File: src/rtl/vga_fb_pkg.sv
// Shared constants and types for the VGA framebuffer arbiter slice.
package vga_fb_pkg;

    // 640x480, 24-bit RGB framebuffer.
    localparam int DATA_W          = 24;
    localparam int ADDR_W          = 19;
    localparam int VGA_FRAME_WORDS = 640 * 480;

    // Scanout prefetch state.
    typedef enum logic [1:0] {
        ST_FLUSH = 2'd0,
        ST_RUN   = 2'd1,
        ST_DONE  = 2'd2
    } fb_state_e;

    typedef struct packed {
        logic [7:0] r;
        logic [7:0] g;
        logic [7:0] b;
    } pixel_t;

endpackage

File: src/rtl/vga_pix_fifo.sv
// Show-ahead pixel FIFO with level output and synchronous clear.
// When empty, head holds the last word popped.
module vga_pix_fifo
    import vga_fb_pkg::*;
#(
    parameter int WIDTH = DATA_W,
    parameter int DEPTH = 16
) (
    input  logic                     clk,
    input  logic                     rst,
    input  logic                     clr,
    input  logic                     push,
    input  logic [WIDTH-1:0]         push_data,
    input  logic                     pop,
    output logic [WIDTH-1:0]         head,
    output logic                     empty,
    output logic [$clog2(DEPTH):0]   level
);
    localparam int IDX_W = $clog2(DEPTH);
    localparam int LVL_W = IDX_W + 1;
    localparam logic [LVL_W-1:0] FULL_LVL = LVL_W'(DEPTH);

    logic [WIDTH-1:0] mem_q [DEPTH];
    logic [IDX_W-1:0] wr_idx_q, wr_idx_d;
    logic [IDX_W-1:0] rd_idx_q, rd_idx_d;
    logic [LVL_W-1:0] level_q, level_d;
    logic [WIDTH-1:0] last_q, last_d;
    logic             push_ok, pop_ok;

    // Pointer, level and last-popped bookkeeping; clear wins over push/pop.
    always_comb begin
        pop_ok   = pop && (level_q != '0);
        push_ok  = push && (level_q != FULL_LVL);
        wr_idx_d = wr_idx_q;
        rd_idx_d = rd_idx_q;
        level_d  = level_q;
        last_d   = last_q;
        if (clr) begin
            wr_idx_d = '0;
            rd_idx_d = '0;
            level_d  = '0;
        end else begin
            if (push_ok) begin
                wr_idx_d = wr_idx_q + 1'b1;
            end
            if (pop_ok) begin
                rd_idx_d = rd_idx_q + 1'b1;
                last_d   = mem_q[rd_idx_q];
            end
            case ({push_ok, pop_ok})
                2'b10:   level_d = level_q + 1'b1;
                2'b01:   level_d = level_q - 1'b1;
                default: level_d = level_q;
            endcase
        end
    end

    // Control registers.
    always_ff @(posedge clk or posedge rst) begin
        if (rst) begin
            wr_idx_q <= '0;
            rd_idx_q <= '0;
            level_q  <= '0;
            last_q   <= '0;
        end else begin
            wr_idx_q <= wr_idx_d;
            rd_idx_q <= rd_idx_d;
            level_q  <= level_d;
            last_q   <= last_d;
        end
    end

    // Storage array; contents are masked by last_q while empty, so no reset.
    always_ff @(posedge clk) begin
        if (push_ok && !clr) begin
            mem_q[wr_idx_q] <= push_data;
        end
    end

    // Show-ahead head: next word when non-empty, last popped word otherwise.
    always_comb begin
        empty = (level_q == '0);
        level = level_q;
        head  = empty ? last_q : mem_q[rd_idx_q];
    end

endmodule

File: src/rtl/vga_fb_arbiter.sv
// Shares a single-port framebuffer between raster-order scanout prefetch
// and one pixel writer. Scanout reads fill a show-ahead FIFO drained by the
// colour stage; the writer takes every slot scanout does not claim.
//
// Writer handshake: a write transfers in any cycle where wr_valid and
// wr_ready are both high. wr_ready is combinational and may depend on
// wr_valid; the writer holds wr_addr/wr_data stable until it transfers.
module vga_fb_arbiter
    import vga_fb_pkg::*;
#(
    parameter int FRAME_WORDS = VGA_FRAME_WORDS,
    parameter int FIFO_DEPTH  = 16,
    parameter int LOW_WATER   = 4
) (
    input  logic              clk,
    input  logic              rst,
    input  logic              frame_start,
    input  logic              pix_rd,
    output logic [DATA_W-1:0] pix_data,
    output logic              pix_valid,
    output logic              underrun,
    input  logic              wr_valid,
    input  logic [ADDR_W-1:0] wr_addr,
    input  logic [DATA_W-1:0] wr_data,
    output logic              wr_ready,
    output logic [ADDR_W-1:0] mem_addr,
    output logic              mem_re,
    output logic              mem_we,
    output logic [DATA_W-1:0] mem_wdata,
    input  logic [DATA_W-1:0] mem_rdata,
    output fb_state_e         dbg_state
);
    localparam int LVL_W = $clog2(FIFO_DEPTH) + 1;
    localparam int OCC_W = LVL_W + 1;
    localparam logic [OCC_W-1:0]  DEPTH_OCC = OCC_W'(FIFO_DEPTH);
    localparam logic [OCC_W-1:0]  LOW_OCC   = OCC_W'(LOW_WATER);
    localparam logic [ADDR_W-1:0] LAST_ADDR = ADDR_W'(FRAME_WORDS - 1);

    fb_state_e         state_q, state_d;
    logic [ADDR_W-1:0] rd_ptr_q, rd_ptr_d;
    logic              ret_q, ret_d;        // tracked read data on mem_rdata now
    logic              mem_re_q, mem_re_d;  // tracked read strobed to RAM now
    logic              mem_we_q, mem_we_d;
    logic [ADDR_W-1:0] mem_addr_q, mem_addr_d;
    logic [DATA_W-1:0] mem_wdata_q, mem_wdata_d;
    logic              underrun_q, underrun_d;

    logic [LVL_W-1:0]  level;
    logic [OCC_W-1:0]  occ;
    logic              rd_grant, wr_grant;
    logic              flush, fifo_empty, push, pop;

    // Slot choice: scanout below low water beats the writer, otherwise writer first.
    always_comb begin
        occ      = {1'b0, level} + OCC_W'(mem_re_q) + OCC_W'(ret_q);
        rd_grant = (state_q == ST_RUN) && (occ < DEPTH_OCC)
                   && ((occ < LOW_OCC) || !wr_valid);
        wr_grant = wr_valid && !rd_grant && !rst;
    end

    // Next-state, read pointer, read tracking and registered RAM port.
    always_comb begin
        flush       = (state_q == ST_FLUSH);
        state_d     = state_q;
        rd_ptr_d    = rd_ptr_q;
        case (state_q)
            ST_FLUSH: begin
                state_d  = ST_RUN;
                rd_ptr_d = '0;
            end
            ST_RUN: begin
                if (rd_grant) begin
                    if (rd_ptr_q == LAST_ADDR) begin
                        state_d = ST_DONE;
                    end else begin
                        rd_ptr_d = rd_ptr_q + 1'b1;
                    end
                end
            end
            default: state_d = state_q;
        endcase
        if (frame_start) begin
            state_d = ST_FLUSH;
        end

        // Reads in flight across a flush are stale: drop their tracking so
        // the RAM return is ignored and never reaches the FIFO.
        mem_re_d    = rd_grant;
        ret_d       = mem_re_q && !flush;
        push        = ret_q && !flush;
        pop         = pix_rd && !fifo_empty;

        mem_we_d    = wr_grant;
        mem_addr_d  = mem_addr_q;
        mem_wdata_d = mem_wdata_q;
        if (rd_grant) begin
            mem_addr_d = rd_ptr_q;
        end else if (wr_grant) begin
            mem_addr_d  = wr_addr;
            mem_wdata_d = wr_data;
        end

        underrun_d = flush ? 1'b0 : (underrun_q || (pix_rd && fifo_empty));
    end

    // Single state/output register bank.
    always_ff @(posedge clk or posedge rst) begin
        if (rst) begin
            state_q     <= ST_FLUSH;
            rd_ptr_q    <= '0;
            ret_q       <= 1'b0;
            mem_re_q    <= 1'b0;
            mem_we_q    <= 1'b0;
            mem_addr_q  <= '0;
            mem_wdata_q <= '0;
            underrun_q  <= 1'b0;
        end else begin
            state_q     <= state_d;
            rd_ptr_q    <= rd_ptr_d;
            ret_q       <= ret_d;
            mem_re_q    <= mem_re_d;
            mem_we_q    <= mem_we_d;
            mem_addr_q  <= mem_addr_d;
            mem_wdata_q <= mem_wdata_d;
            underrun_q  <= underrun_d;
        end
    end

    vga_pix_fifo #(
        .WIDTH (DATA_W),
        .DEPTH (FIFO_DEPTH)
    ) u_fifo (
        .clk       (clk),
        .rst       (rst),
        .clr       (flush),
        .push      (push),
        .push_data (mem_rdata),
        .pop       (pop),
        .head      (pix_data),
        .empty     (fifo_empty),
        .level     (level)
    );

    // Output mapping.
    always_comb begin
        pix_valid = !fifo_empty;
        underrun  = underrun_q;
        wr_ready  = wr_grant;
        mem_addr  = mem_addr_q;
        mem_re    = mem_re_q;
        mem_we    = mem_we_q;
        mem_wdata = mem_wdata_q;
        dbg_state = state_q;
    end

endmodule

File: config.mk
export PLATFORM = ihp-sg13g2
export DESIGN_NAME = vga_fb_arbiter
export DESIGN_NICKNAME = d
export VERILOG_FILES = /design/src/rtl/vga_fb_pkg.sv /design/src/rtl/vga_pix_fifo.sv /design/src/rtl/vga_fb_arbiter.sv
export SDC_FILE = /design/constraint.sdc
export NUM_CORES = 1
export LEC_CHECK = 0
export BUFFER_PORTS_ARGS = -buffer_cell sg13g2_buf_2
export CAP_MARGIN = 30
export CORE_ASPECT_RATIO = 0.75
export CORE_MARGIN = 24
export CORE_UTILIZATION = 60
export DETAILED_ROUTE_END_ITERATION = 7
export PLACE_DENSITY = 0.82
export SETUP_SLACK_MARGIN = 0.2
export SLEW_MARGIN = 0
export SYNTH_ARGS = -nofsm -noshare
export SYNTH_HDL_FRONTEND = slang
export SYNTH_SLANG_ARGS = --single-unit
File: constraint.sdc
create_clock -name clk -period 3 [get_ports clk]
set_input_delay 0 -clock clk [delete_from_list [all_inputs] [get_ports clk]]
set_output_delay 0 -clock clk [all_outputs]
set_load 0.05 [all_outputs]
# Word level (Yosys, flattened, before mapping)
# Memories as Yosys holds them, arrays and structs flattened.
# Cells that the tools add are included.
totals:
  out_inout_bits: 74
  regBits: 105
  mem_count: 1
  ramBits: 384
  in_bits: 72
classes:
  muxes: 19
  order_cmp: 2
  eq_ne: 9
  bitwise_logic: 2
  n_addsub: 7
  n_reduce_logical: 31
memory_table:
  columns: ["name", "depth", "word_bits", "read_ports", "rd_ports_with_merged_regs", "write_ports", "line", "source"]
  rows:
  - ["u_fifo.mem_q", 16, 24, 1, 0, 1, "vga_pix_fifo.sv:23", "logic [WIDTH-1:0] mem_q [DEPTH];"]
ops:
  columns: ["operator", "count"]
  rows:
  - ["$mux W19", 4]
  - ["$pmux W19 S2", 1]
  - ["$mux W24", 1]
  - ["$add A19 B1 Y19 const B", 1]
  - ["$eq A19 B19 Y1 const B", 1]
  - ["$mux W4", 4]
  - ["$logic_and A1 B1 Y1", 11]
  - ["$pmux W5 S2", 1]
  - ["$add A4 B1 Y4 const B", 2]
  - ["$reduce_bool A2 Y1", 4]
  - ["$add A5 B1 Y6", 1]
  - ["$add A6 B1 Y6", 1]
  - ["$lt A6 B3 Y1 const B", 1]
  - ["$lt A6 B5 Y1 const B", 1]
  - ["$mux W2", 3]
  - ["$reduce_and A3 Y1", 2]
  - ["$reduce_bool A3 Y1", 2]
  - ["$add A5 B1 Y5 const B", 1]
  - ["$logic_not A1 Y1", 5]
  - ["$logic_not A5 Y1", 1]
  - ["$mux W5", 1]
  - ["$ne A5 B5 Y1 const B", 1]
  - ["$reduce_bool A5 Y1", 1]
  - ["$sub A5 B1 Y5 const B", 1]
  - ["other kinds (11)", 18]

# Logic depth before layout (Yosys ltp)
# Gate-level depths: netlist (run 1).
depth:
  depth_word: 10
  depth_mapped: 10
  depth_no_buf: 6

# Cells and area by module
# From an unflattened synthesis (run 1), not the netlist that was laid out.
hier_totals:
  hier_cells: 1535
  area_unflattened_um2: 42529.4
modules_own_cells:
  columns: ["mod", "n_inst", "seq_area_each_um2", "cells_per_inst", "area_per_inst_um2"]
  rows:
  - ["vga_pix_fifo", 1, 20624.3, 1226, 36674.4]
  - ["vga_fb_arbiter", 1, 3331.2, 309, 5855.0]

# Worst setup path before layout (run 1)
# OpenSTA, ideal clock, no wires.
synth_path:
  kind: "in2reg"
  from: "in rst"
  to: "reg mem_wdata_q[0] (netlist: mem_wdata[0])"
  arrival_time_ps: 2336
  n_path_buf: 2
  cell_stages: 6
  setup_ps: 123
  slack_ps: 540
  path_cell_list: "inv_1 nand2_1 nor2_1 buf_4 buf_4 mux2_1"
synth_via:
  elab_chain_len: 3
synth_rtl:
  columns: ["element", "line", "source"]
  rows:
  - ["start: declaration", "vga_fb_arbiter.sv:16", "input logic rst,"]
  - ["$logic_not A1 Y1 (no source line)", null, null]
  - ["$logic_and A1 B1 Y1", "vga_fb_arbiter.sv:58", "wr_grant = wr_valid && !rd_grant && !rst;"]
  - ["named net wr_ready", "vga_fb_arbiter.sv:25", "output logic wr_ready,"]
  - ["$reduce_and A2 Y1 (no source line)", null, null]
  - ["end signal: assignment", "vga_fb_arbiter.sv:124", "mem_wdata_q <= mem_wdata_d;"]
  - ["end: declaration", "vga_fb_arbiter.sv:45", "logic [DATA_W-1:0] mem_wdata_q, mem_wdata_d;"]
# The timed path passes the listed nets, and every way through them passes these cells.
# A chain may end at the register's enable or synchronous reset.

# Worst setup path in the final report (run 1)
layout_path:
  from: "reg u_fifo.rd_idx_q[1]"
  to: "out pix_data[7]"
layout_via:
  elab_chain_len: 2
layout_rtl:
  columns: ["element", "line", "source"]
  rows:
  - ["start: declaration", "vga_pix_fifo.sv:25", "logic [IDX_W-1:0] rd_idx_q, rd_idx_d;"]
  - ["start signal: assignment", "vga_pix_fifo.sv:67", "rd_idx_q <= rd_idx_d;"]
  - ["$mem_v2 Z16 W24", null, null]
  - ["$mux W24", "vga_pix_fifo.sv:84", "head = empty ? last_q : mem_q[rd_idx_q];"]
  - ["end: declaration", "vga_fb_arbiter.sv:19", "output logic [DATA_W-1:0] pix_data,"]
# No other way between the ends.

==> impl_metrics.env, run 1 <==
export IMPL_cts_setup_buffers=0
export IMPL_syn_cell_area_um2=41900
export IMPL_min_period_ns=2.14
export IMPL_core_um2=68000
export IMPL_routabilityCongestion=0.509
export IMPL_avgSynthCellArea_um2=26.2
export IMPL_post_route_util=0.733
export IMPL_min_period_over_period=0.713
export IMPL_setup_viol_count_final=0
export IMPL_hold_path_startpoint="wr_valid"
export IMPL_drv_cap=0
export IMPL_drt_first_pass_iters=4
export IMPL_clock_latency_ns=0.33
export IMPL_detail_route_antenna_nets=0
export IMPL_numCtsBuffers=79
export IMPL_maxSlewHeadroom=0.688
export IMPL_worstPathArrival_ns=2.14
export IMPL_clkSinkCount=489
export IMPL_grt_setup_unrepaired="no"
export IMPL_clkTransAtPathRegs_ns=0.03
export IMPL_drt_iter0_drc=618
export IMPL_grt_pass1_vias=15400
export IMPL_die_h_um=277
export IMPL_die_w_um=353
export IMPL_yosysSeqAreaShare=0.572
export IMPL_start_util=0.616
export IMPL_p_leak_nw=1580
export IMPL_htree_levels=4
export IMPL_reg2reg_depth=6
export IMPL_crit_required_ns=3.00
export IMPL_mostFrequentLayoutCell="dfrbpq_1"
export IMPL_end_kind="primary output"
export IMPL_final_cell_mix="dfrbpq_1, mux2_1, tiehi"
export IMPL_grt_overflow_total=0
export IMPL_taps=0
export IMPL_final_layout_size_suffix_gt1_frac=0.106
export IMPL_viasPerCell=6.27
export IMPL_postPlaceCellArea_um2=44900
export IMPL_totalPowerFinal_mw=20.6
export IMPL_clock_path_buffers=3
export IMPL_ys_warn_count=1
export IMPL_dp_hpwl_um=56700
export IMPL_layout_setup_ws_ns=0.860
export IMPL_ir_drop_mv=3.38
export IMPL_synth_cells=1595
export IMPL_cts_tree="built"
export IMPL_fin_nets=2346
export IMPL_wl_per_cell_um=34.4
export IMPL_status="finished with violations"
export IMPL_worst_slew_pin_slew_ns=0.782
export IMPL_synth_cell_types=36
export IMPL_area_delta_synth_final_pct=19.0
export IMPL_drcViolationCount=0
export IMPL_min_to="mem_addr[18]$_DFFE_PP0P_"
export IMPL_post_place_ws_ns=1.04
export IMPL_grt_max_degree=17
export IMPL_grt_first_pass_wirelength_um=118000
export IMPL_violations="fanout limit"
export IMPL_tns_ns=0
export IMPL_skew_ns=0.0252
export IMPL_r2r_end="u_fifo.mem_q[10][9]$_DFFE_PP_"
export IMPL_maxSlewViolCount=0
export IMPL_cts_root_buf="buf_16"
export IMPL_fanout_violations=1
export IMPL_vias=14300
export IMPL_antenna_found_initial=0
export IMPL_portBuffers=145
export IMPL_rrSetupSlack_ns=0.92
export IMPL_hold_depth=4
export IMPL_worstPathMaxFanout=8
export IMPL_drt_total_wl_um=78300
export IMPL_reg2reg_from="u_fifo.level[3]$_DFFE_PP0P_"
export IMPL_hold_viol=0
export IMPL_track_usage=0.103
export IMPL_crit_type="reg -> out"
export IMPL_diodes=0
export IMPL_p_per_area_nw_per_um2=413
export IMPL_hold_class="in -> reg"
export IMPL_cp_start_kind="register"
export IMPL_ys_seq_elements=489
export IMPL_clock_fmax_mhz=467
export IMPL_rows=59
export IMPL_final_area_um2=49800
export IMPL_boundaryPins=146
export IMPL_die_area_um2=97700
-- sequential cells by signal, summed over array words and instances, names as in the netlist --
register,count
dbg_state,2
mem_addr,19
mem_re,1
mem_wdata,24
mem_we,1
rd_ptr_q,19
ret_q,1
u_fifo.last_q,24
u_fifo.level,5
u_fifo.mem_q,384
u_fifo.rd_idx_q,4
u_fifo.wr_idx_q,4
underrun,1
-- cell usage after synthesis, drive strengths merged --
library cell | count | share of area
a21o | 8 | 0.0024
a21oi | 24 | 0.0053
a221oi | 5 | 0.0017
a22oi | 48 | 0.012
and2 | 19 | 0.0041
and3 | 6 | 0.0018
and4 | 2 | 0.00069
buf | 190 | 0.058
dfrbpq | 489 | 0.57
inv | 22 | 0.0032
mux2 | 473 | 0.21
mux4 | 96 | 0.087
nand2 | 71 | 0.012
nand2b | 6 | 0.0013
nand3 | 10 | 0.0022
nand3b | 2 | 0.00061
nand4 | 12 | 0.0031
nor2 | 33 | 0.0057
nor2b | 10 | 0.0022
nor3 | 13 | 0.0040
nor4 | 6 | 0.0018
o21ai | 30 | 0.0065
or2 | 2 | 0.00043
or3 | 3 | 0.00091
or4 | 2 | 0.00069
tiehi | 1 | 0.00017
xnor2 | 10 | 0.0035
xor2 | 2 | 0.00069
-- through the flow --
step | cells | hold slack [ns]
after global routing | 2276 | 0.0456
after floorplan | 1978 | 0.0558
after CTS | 2273 | 0.000836
after detailed placement | 2124 | 0.159
after global placement | 2124 | 0.156
final | 2276 | 0.0874
-- layer usage --
metal | up-vias | track usage | part of all wire | wire, µm
Metal2 | 6753 | 0.248 | 0.53 | 41300
Metal3 | 299 | 0.169 | 0.45 | 35300
Metal5 | - | 0 | 0.00018 | 14
Metal4 | 2 | 0.00117 | 0.023 | 1770
Metal1 | 7215 | - | - | -
-- power by group --
part           switching, mW  internal (mW)
clock network           1.96           3.97
registers              0.364           9.86
logic                   2.38           2.04
-- worst max-delay path by stage --
stage          cells past startpoint                            from  slack (ns)                            end
2_1_floorplan                      6                             rst        0.54       mem_wdata[0]$_DFFE_PP0P_
3_3_place_gp                       6     u_fifo.level[0]$_DFFE_PP0P_        1.12  u_fifo.mem_q[10][4]$_DFFE_PP_
3_5_place_dp                       6     u_fifo.level[0]$_DFFE_PP0P_        1.04  u_fifo.mem_q[15][4]$_DFFE_PP_
4_1_cts                            8  u_fifo.rd_idx_q[1]$_DFFE_PP0P_        0.82                    pix_data[9]
5_1_grt                            8  u_fifo.rd_idx_q[1]$_DFFE_PP0P_        0.65                    pix_data[9]
6_report                           7  u_fifo.rd_idx_q[1]$_DFFE_PP0P_        0.86                    pix_data[7]
-- critical path, cell delays in order, from the launching register on --
cell and delay (ns):
dfrbpq_1 0.28, buf_1 0.30, buf_1 0.35, mux4_1 0.32, a22oi_1 0.14, nand2_1 0.14, mux2_1 0.14, buf_2 0.14
-- logic make-up (layout without fill, tap and decap cells) --
kind of cell              count (synthesis)  count (layout)  synth area share
buffers and inverters                   212             510            0.0607
AOI/OAI and AO/OA                       115             115            0.0284
muxes                                   569             569             0.292
DFF                                     489             489             0.572
xor gates and xnor gates                 12              12           0.00416
and+or+nand+nor                         197             197            0.0419
other                                     1             384          0.000173
-- area by class of cell --
| cell class | instances | area, µm² |
|---|---|---|
| sequential | 489 | 24000 |
| timing repair buffer | 405 | 3840 |
| inverter | 22 | 132 |
| clock inverter | 1 | 5.44 |
| multi-input combinational | 893 | 15400 |
| clock buffer | 82 | 3720 |
| tie | 384 | 2790 |
| fill | 2496 | 18200 |
-- timing repair --
action,4_1_cts,5_1_grt
endpoints found under the setup margin,0,0
endpoints found under the hold margin,113,23
hold buffers,66,3
gates resized for setup,0,0
Note: power is estimated with default switching activity, not from simulation.
==> inputs of run 2 (changes only) <==
==> constraint.sdc (replaced) <==
create_clock -name clk -period 2.1 [get_ports clk]
set_input_delay 0 -clock clk [delete_from_list [all_inputs] [get_ports clk]]
set_output_delay 0 -clock clk [all_outputs]
set_load 0.05 [all_outputs]
==> run 2 against run 1 <==
Sequential share of layout area is 0.37 points lower. Sequential cell count is the same. Largest cell class unchanged. Routed wire length rose by 0.36%. Via count up 0.64%. Critical path type is now reg -> reg. Die area is the same. Combinational power up 46%. Sequential power rose by 43%. Non-clock buffer count grew 23. First-iteration DRC count rose by 11%. Total power grew 44%. The flow still finishes with violations (fanout limit). Largest power group unchanged. Clock power increased by 43%.
==> impl_metrics.env, run 2 (synthesis results as in run 1) <==
export IMPL_status="finished with violations"
export IMPL_violations="fanout limit"
export IMPL_worstPathMaxFanout=8
export IMPL_p_leak_nw=1560
export IMPL_final_layout_size_suffix_gt1_frac=0.136
export IMPL_fill_cells=2496
export IMPL_htree_levels=4
export IMPL_clock_path_buffers=3
export IMPL_cp_start_kind="register"
export IMPL_min_period_ns=1.81
export IMPL_grt_first_pass_wirelength_um=119000
export IMPL_fin_nets=2369
export IMPL_hold_path_startpoint="mem_rdata[23]"
export IMPL_topRoutingLayerUsed="Metal5"
export IMPL_clkSinkCount=489
export IMPL_grt_overflow_total=0
export IMPL_grt_setup_unrepaired="yes"
export IMPL_drcViolationCount=0
export IMPL_post_place_cells=2149
export IMPL_crit_required_ns=2.29
export IMPL_wl_metal3_um=35700
export IMPL_worstSetupStartpoint="u_fifo.level[0]$_DFFE_PP0P_"
export IMPL_numCtsBuffers=79
export IMPL_worstPathArrival_ns=2.00
export IMPL_diodes=0
export IMPL_crit_type="reg -> reg"
export IMPL_wl_per_cell_um=34.2
export IMPL_cts_tree="built"
export IMPL_drt_first_pass_iters=5
export IMPL_core_um2=68000
export IMPL_ir_drop_mv=10.9
export IMPL_tns_ns=0
export IMPL_reg2reg_from="u_fifo.level[0]$_DFFE_PP0P_"
export IMPL_skew_ns=0.00655
export IMPL_cts_root_buf="buf_16"
export IMPL_p_per_area_nw_per_um2=589
export IMPL_dp_hpwl_um=56800
export IMPL_rows=59
export IMPL_routabilityCongestion=0.494
export IMPL_final_cell_mix="dfrbpq_1, mux2_1, tiehi"
export IMPL_regMostFlops="u_fifo.mem_q"
export IMPL_end_kind="register"
export IMPL_reg2reg_depth=8
export IMPL_setup_viol_count_final=0
export IMPL_boundaryPins=146
export IMPL_metal4_length_um=1640
export IMPL_fanout_violations=1
export IMPL_portBuffers=145
export IMPL_maxSlewViolCount=0
export IMPL_track_usage=0.103
export IMPL_antenna_found_initial=0
export IMPL_taps=0
export IMPL_hold_viol=0
export IMPL_clock_latency_ns=0.32
export IMPL_drt_iter0_drc=688
export IMPL_drv_cap=0
export IMPL_clkTransAtPathRegs_ns=0.02
export IMPL_vias=14400
export IMPL_min_period_over_period=0.860
export IMPL_area_delta_synth_final_pct=19.9
export IMPL_drt_total_wl_um=78600
export IMPL_hold_class="in -> reg"
export IMPL_grt_max_degree=17
export IMPL_start_util=0.616
export IMPL_viasPerCell=6.25
export IMPL_mostFrequentLayoutCell="dfrbpq_1"
export IMPL_grt_pass1_vias=15500
export IMPL_wl_metal2_um=41100
export IMPL_die_h_um=277
export IMPL_die_w_um=353
export IMPL_hold_depth=3
export IMPL_largest_reg_flops=384
export IMPL_maxSlewHeadroom=0.791
export IMPL_clock_fmax_mhz=554
export IMPL_die_area_um2=97700
export IMPL_worst_slew_pin_slew_ns=0.524
export IMPL_detail_route_antenna_nets=0
export IMPL_final_cells=2299
[run 2: cell count changes in the layout (fill, tap and decap cells not counted), moves of 2 or more]
cell           before  now
nand2_2             0    3
inv_2               0    2
dlygate4sd3_1      69   66
buf_8               0    4
nand2_1            71   68
buf_2             150  197
buf_1             186  150
buf_4               0   11
dfrbpq_2            0    2
dfrbpq_1          489  487
inv_1              22   20
[run 2: per-layer routing]
layer | vias up | track usage
Metal5 | - | 0.000690
Metal4 | 9 | 0.00138
Metal3 | 268 | 0.170
Metal2 | 6805 | 0.247
Metal1 | 7278 | -
[run 2: worst paths after layout]
path | endpoint | slack, ns
worst max-delay path | u_fifo.mem_q[14][6]$_DFFE_PP_ | 0.29
worst min-delay path | u_fifo.mem_q[15][23]$_DFFE_PP_ | 0.07
worst max register to register | u_fifo.mem_q[14][6]$_DFFE_PP_ | 0.29
worst min register to register | underrun$_DFF_PP0_ | 0.30
max in group asynchronous | u_fifo.last_q[4]$_DFFE_PP0P_ | 0.70
min in group asynchronous | mem_re$_DFF_PP0_ | 0.33
[run 2: power by group]
part           internal, mW  switching, mW  total (mW)
logic                  2.98           3.47        6.45
registers              14.1          0.520        14.6
clock network          5.67           2.81        8.48
[run 2: what timing repair did]
item	in CTS	in global routing
cloned	0	0
pin swaps	0	1
setup endpoints to repair	39	87
gates resized for setup	9	18
hold buffers	66	0
endpoints found under the hold margin	120	0
setup buffers	0	1
[run 2: layout make-up]
cell class / count / area [µm²] / area share
Clock buffer: 82 / 3720 / 0.0741
Tie cell: 384 / 2790 / 0.0555
Inverter: 22 / 136 / 0.00271
Timing Repair Buffer: 428 / 4210 / 0.0838
Clock inverter: 1 / 5.44 / 0.000108
Sequential cell: 489 / 24000 / 0.477
Multi-Input combinational cell: 893 / 15400 / 0.306
[run 2: metrics by stage]
stage | hold slack (ns) | cell area [µm²] | setup slack [ns] | power, mW | util
after global placement | 0.151 | 45300 | 0.373 | 20.8 | 0.667
after detailed placement | 0.158 | 45300 | 0.310 | 21.0 | 0.667
after CTS | 0.0147 | 50100 | 0.205 | 29.5 | 0.737
after floorplan | 0.0558 | 44600 | 0.468 | 19.4 | -
final | 0.0705 | 50200 | 0.295 | 29.5 | 0.738
after global routing | 0.0444 | 50200 | 0.197 | 30.4 | 0.738
[run 2: worst max-delay path, cell delays in order (launching register included)]
cell and delay (ns):
dfrbpq_1 0.24, or4_1 0.28, o21ai_1 0.13, buf_2 0.14, nor3_2 0.06, nand4_1 0.06
buf_1 0.26, buf_1 0.28, mux2_1 0.22
==> inputs of run 3 (changes only) <==
--- a/config.mk
+++ b/config.mk
@@ -11,7 +11,7 @@
 export CORE_MARGIN = 24
 export CORE_UTILIZATION = 60
 export DETAILED_ROUTE_END_ITERATION = 7
-export PLACE_DENSITY = 0.82
+export PLACE_DENSITY_LB_ADDON = 0.25
 export SETUP_SLACK_MARGIN = 0.2
 export SLEW_MARGIN = 0
 export SYNTH_ARGS = -nofsm -noshare
==> run 3 against run 2 <==
The run still ends with fanout limit unresolved. Cell count is essentially flat. Via count decreased by 1.7%. Sequential cell count did not move. Total power about the same. Largest power group unchanged.
==> impl_metrics.env, run 3 (synthesis results as in run 1) <==
export IMPL_wl_per_cell_um=33.9
export IMPL_clkPwrFrac=0.287
export IMPL_portBuffers=145
export IMPL_metal4_length_um=1030
export IMPL_die_area_um2=97700
export IMPL_area_delta_synth_final_pct=20.0
export IMPL_mostFrequentLayoutCell="dfrbpq_1"
export IMPL_numCtsBuffers=79
export IMPL_routabilityCongestion=0.502
export IMPL_core_um2=68000
export IMPL_grt_pass1_vias=15500
export IMPL_clock_latency_ns=0.32
export IMPL_die_w_um=353
export IMPL_skew_ns=0.0189
export IMPL_hold_class="in -> reg"
export IMPL_worstPathMaxFanout=8
export IMPL_cts_tree="built"
export IMPL_cp_start_kind="register"
export IMPL_setup_viol_count_final=0
export IMPL_status="finished with violations"
export IMPL_cp_top_family="buffers and inverters"
export IMPL_hold_viol=0
export IMPL_crit_required_ns=2.29
export IMPL_cp_slowest_cell="buf_1"
export IMPL_postPlaceCellArea_um2=45200
export IMPL_vias=14100
export IMPL_cts_root_buf="buf_16"
export IMPL_clock_fmax_mhz=555
export IMPL_clkSinkCount=489
export IMPL_post_route_util=0.739
export IMPL_track_usage=0.102
export IMPL_slowest_delay_ns=0.34
export IMPL_seq_power_share=0.495
export IMPL_drcViolationCount=0
export IMPL_internal_power_mw=22.8
export IMPL_p_per_area_nw_per_um2=588
export IMPL_crit_type="reg -> reg"
export IMPL_clkTransAtPathRegs_ns=0.02
export IMPL_ir_drop_mv=9.43
export IMPL_grt_setup_unrepaired="yes"
export IMPL_min_period_ns=1.80
export IMPL_final_area_um2=50200
export IMPL_drt_total_wl_um=77900
export IMPL_drv_cap=0
export IMPL_boundaryPins=146
export IMPL_viasPerCell=6.14
export IMPL_critPathBufInv=2
export IMPL_tns_ns=0
export IMPL_wl_metal3_um=35400
export IMPL_die_h_um=277
export IMPL_diodes=0
export IMPL_clock_path_buffers=3
export IMPL_final_cell_mix="dfrbpq_1, mux2_1, tiehi"
export IMPL_min_period_over_period=0.858
export IMPL_fanout_violations=1
export IMPL_largest_reg_flops=384
export IMPL_htree_levels=4
export IMPL_drt_iter0_drc=617
export IMPL_crit_top_cell="buf_1"
export IMPL_worst_slew_pin_slew_ns=0.476
export IMPL_grt_first_pass_wirelength_um=118000
export IMPL_maxSlewViolCount=0
export IMPL_regMostFlops="u_fifo.mem_q"
export IMPL_dp_hpwl_um=56200
export IMPL_end_kind="register"
export IMPL_worstPathArrival_ns=2.00
export IMPL_detail_route_antenna_nets=0
export IMPL_comb_power_share=0.218
export IMPL_path_cells="or4_1, o21ai_1, nor3_2, nand4_1, buf_1, buf_1, mux2_1"
export IMPL_fin_nets=2368
export IMPL_grt_max_degree=17
export IMPL_p_sw_mw=6.77
export IMPL_p_leak_nw=1550
export IMPL_taps=0
export IMPL_start_util=0.616
export IMPL_violations="fanout limit"
export IMPL_maxSlewHeadroom=0.810
export IMPL_rows=59
export IMPL_grt_overflow_total=0
export IMPL_wl_metal2_um=41400
export IMPL_drt_first_pass_iters=4
export IMPL_final_layout_size_suffix_gt1_frac=0.137
export IMPL_sw_frac_of_total=0.229
export IMPL_antenna_found_initial=0
run 3: cell count changes in the layout (fill, tap and decap cells not counted), sizes merged:
| cell | previous run | this run |
|---|---|---|
| buf | 444 | 443 |
run 3: layout make-up:
cell class              count  area (µm²)
fillers                  2515       17700
tie cells                 384        2790
repair buffers            427        4240
inverters                  22         140
clock inverters             1        5.44
multi-input cells         893       15400
flip-flops and latches    489       24000
clock buffers              82        3720
run 3: power by group through the flow:
| stage | Clock, mW | Combinational [mW] | Sequential (mW) |
|---|---|---|---|
| after floorplan | 0 | 4.53 | 14.9 |
| after global placement | 0 | 6.21 | 14.6 |
| after global routing | 8.85 | 6.87 | 14.7 |
| after detailed placement | 0 | 6.30 | 14.7 |
| after CTS | 8.49 | 6.42 | 14.6 |
| final | 8.47 | 6.44 | 14.6 |
run 3: worst paths after layout:
| check | cells past startpoint | startpoint | end | slack (ns) |
|---|---|---|---|---|
| setup / recovery | 7 | u_fifo.level[0]$_DFFE_PP0P_ | u_fifo.mem_q[14][16]$_DFFE_PP_ | 0.30 |
| hold / removal | 3 | mem_rdata[16] | u_fifo.mem_q[7][16]$_DFFE_PP_ | 0.06 |
| setup reg to reg | 7 | u_fifo.level[0]$_DFFE_PP0P_ | u_fifo.mem_q[14][16]$_DFFE_PP_ | 0.30 |
| hold reg to reg | 2 | underrun$_DFF_PP0_ | underrun$_DFF_PP0_ | 0.28 |
| max in group asynchronous | 7 | rst | mem_addr[9]$_DFFE_PP0P_ | 0.74 |
| min in group asynchronous | 3 | rst | mem_addr[5]$_DFFE_PP0P_ | 0.31 |
run 3: worst min-delay path: cells and delay by family:
family | cells | cell delay, ns
muxes | 1 | 0.14
buffers and inverters | 2 | 0.20
run 3: timing repair:
item | CTS | global route
hold buffers | 66 | 0
setup buffers | 3 | 5
setup endpoints to repair | 34 | 79
gates resized for setup | 9 | 27
pin swaps | 1 | 1
hold endpoints to repair | 90 | 0
run 3: stage by stage:
stage | total power, mW | hold slack, ns | worst slack (ns) | std cells
2_1_floorplan | 19.4 | 0.0558 | 0.468 | 1978
3_3_place_gp | 20.8 | 0.131 | 0.235 | 2141
3_5_place_dp | 21.0 | 0.138 | 0.169 | 2141
4_1_cts | 29.5 | 0.00388 | 0.186 | 2293
5_1_grt | 30.4 | 0.0258 | 0.167 | 2298
6_report | 29.5 | 0.0569 | 0.298 | 2298
run 3: metal layers:
metal | up-vias | track usage | share of wire
Metal1 | 7258 | - | -
Metal2 | 6657 | 0.245 | 0.53
Metal3 | 190 | 0.171 | 0.45
Metal4 | 6 | 0.000130 | 0.013
Metal5 | - | 0 | 0.00036
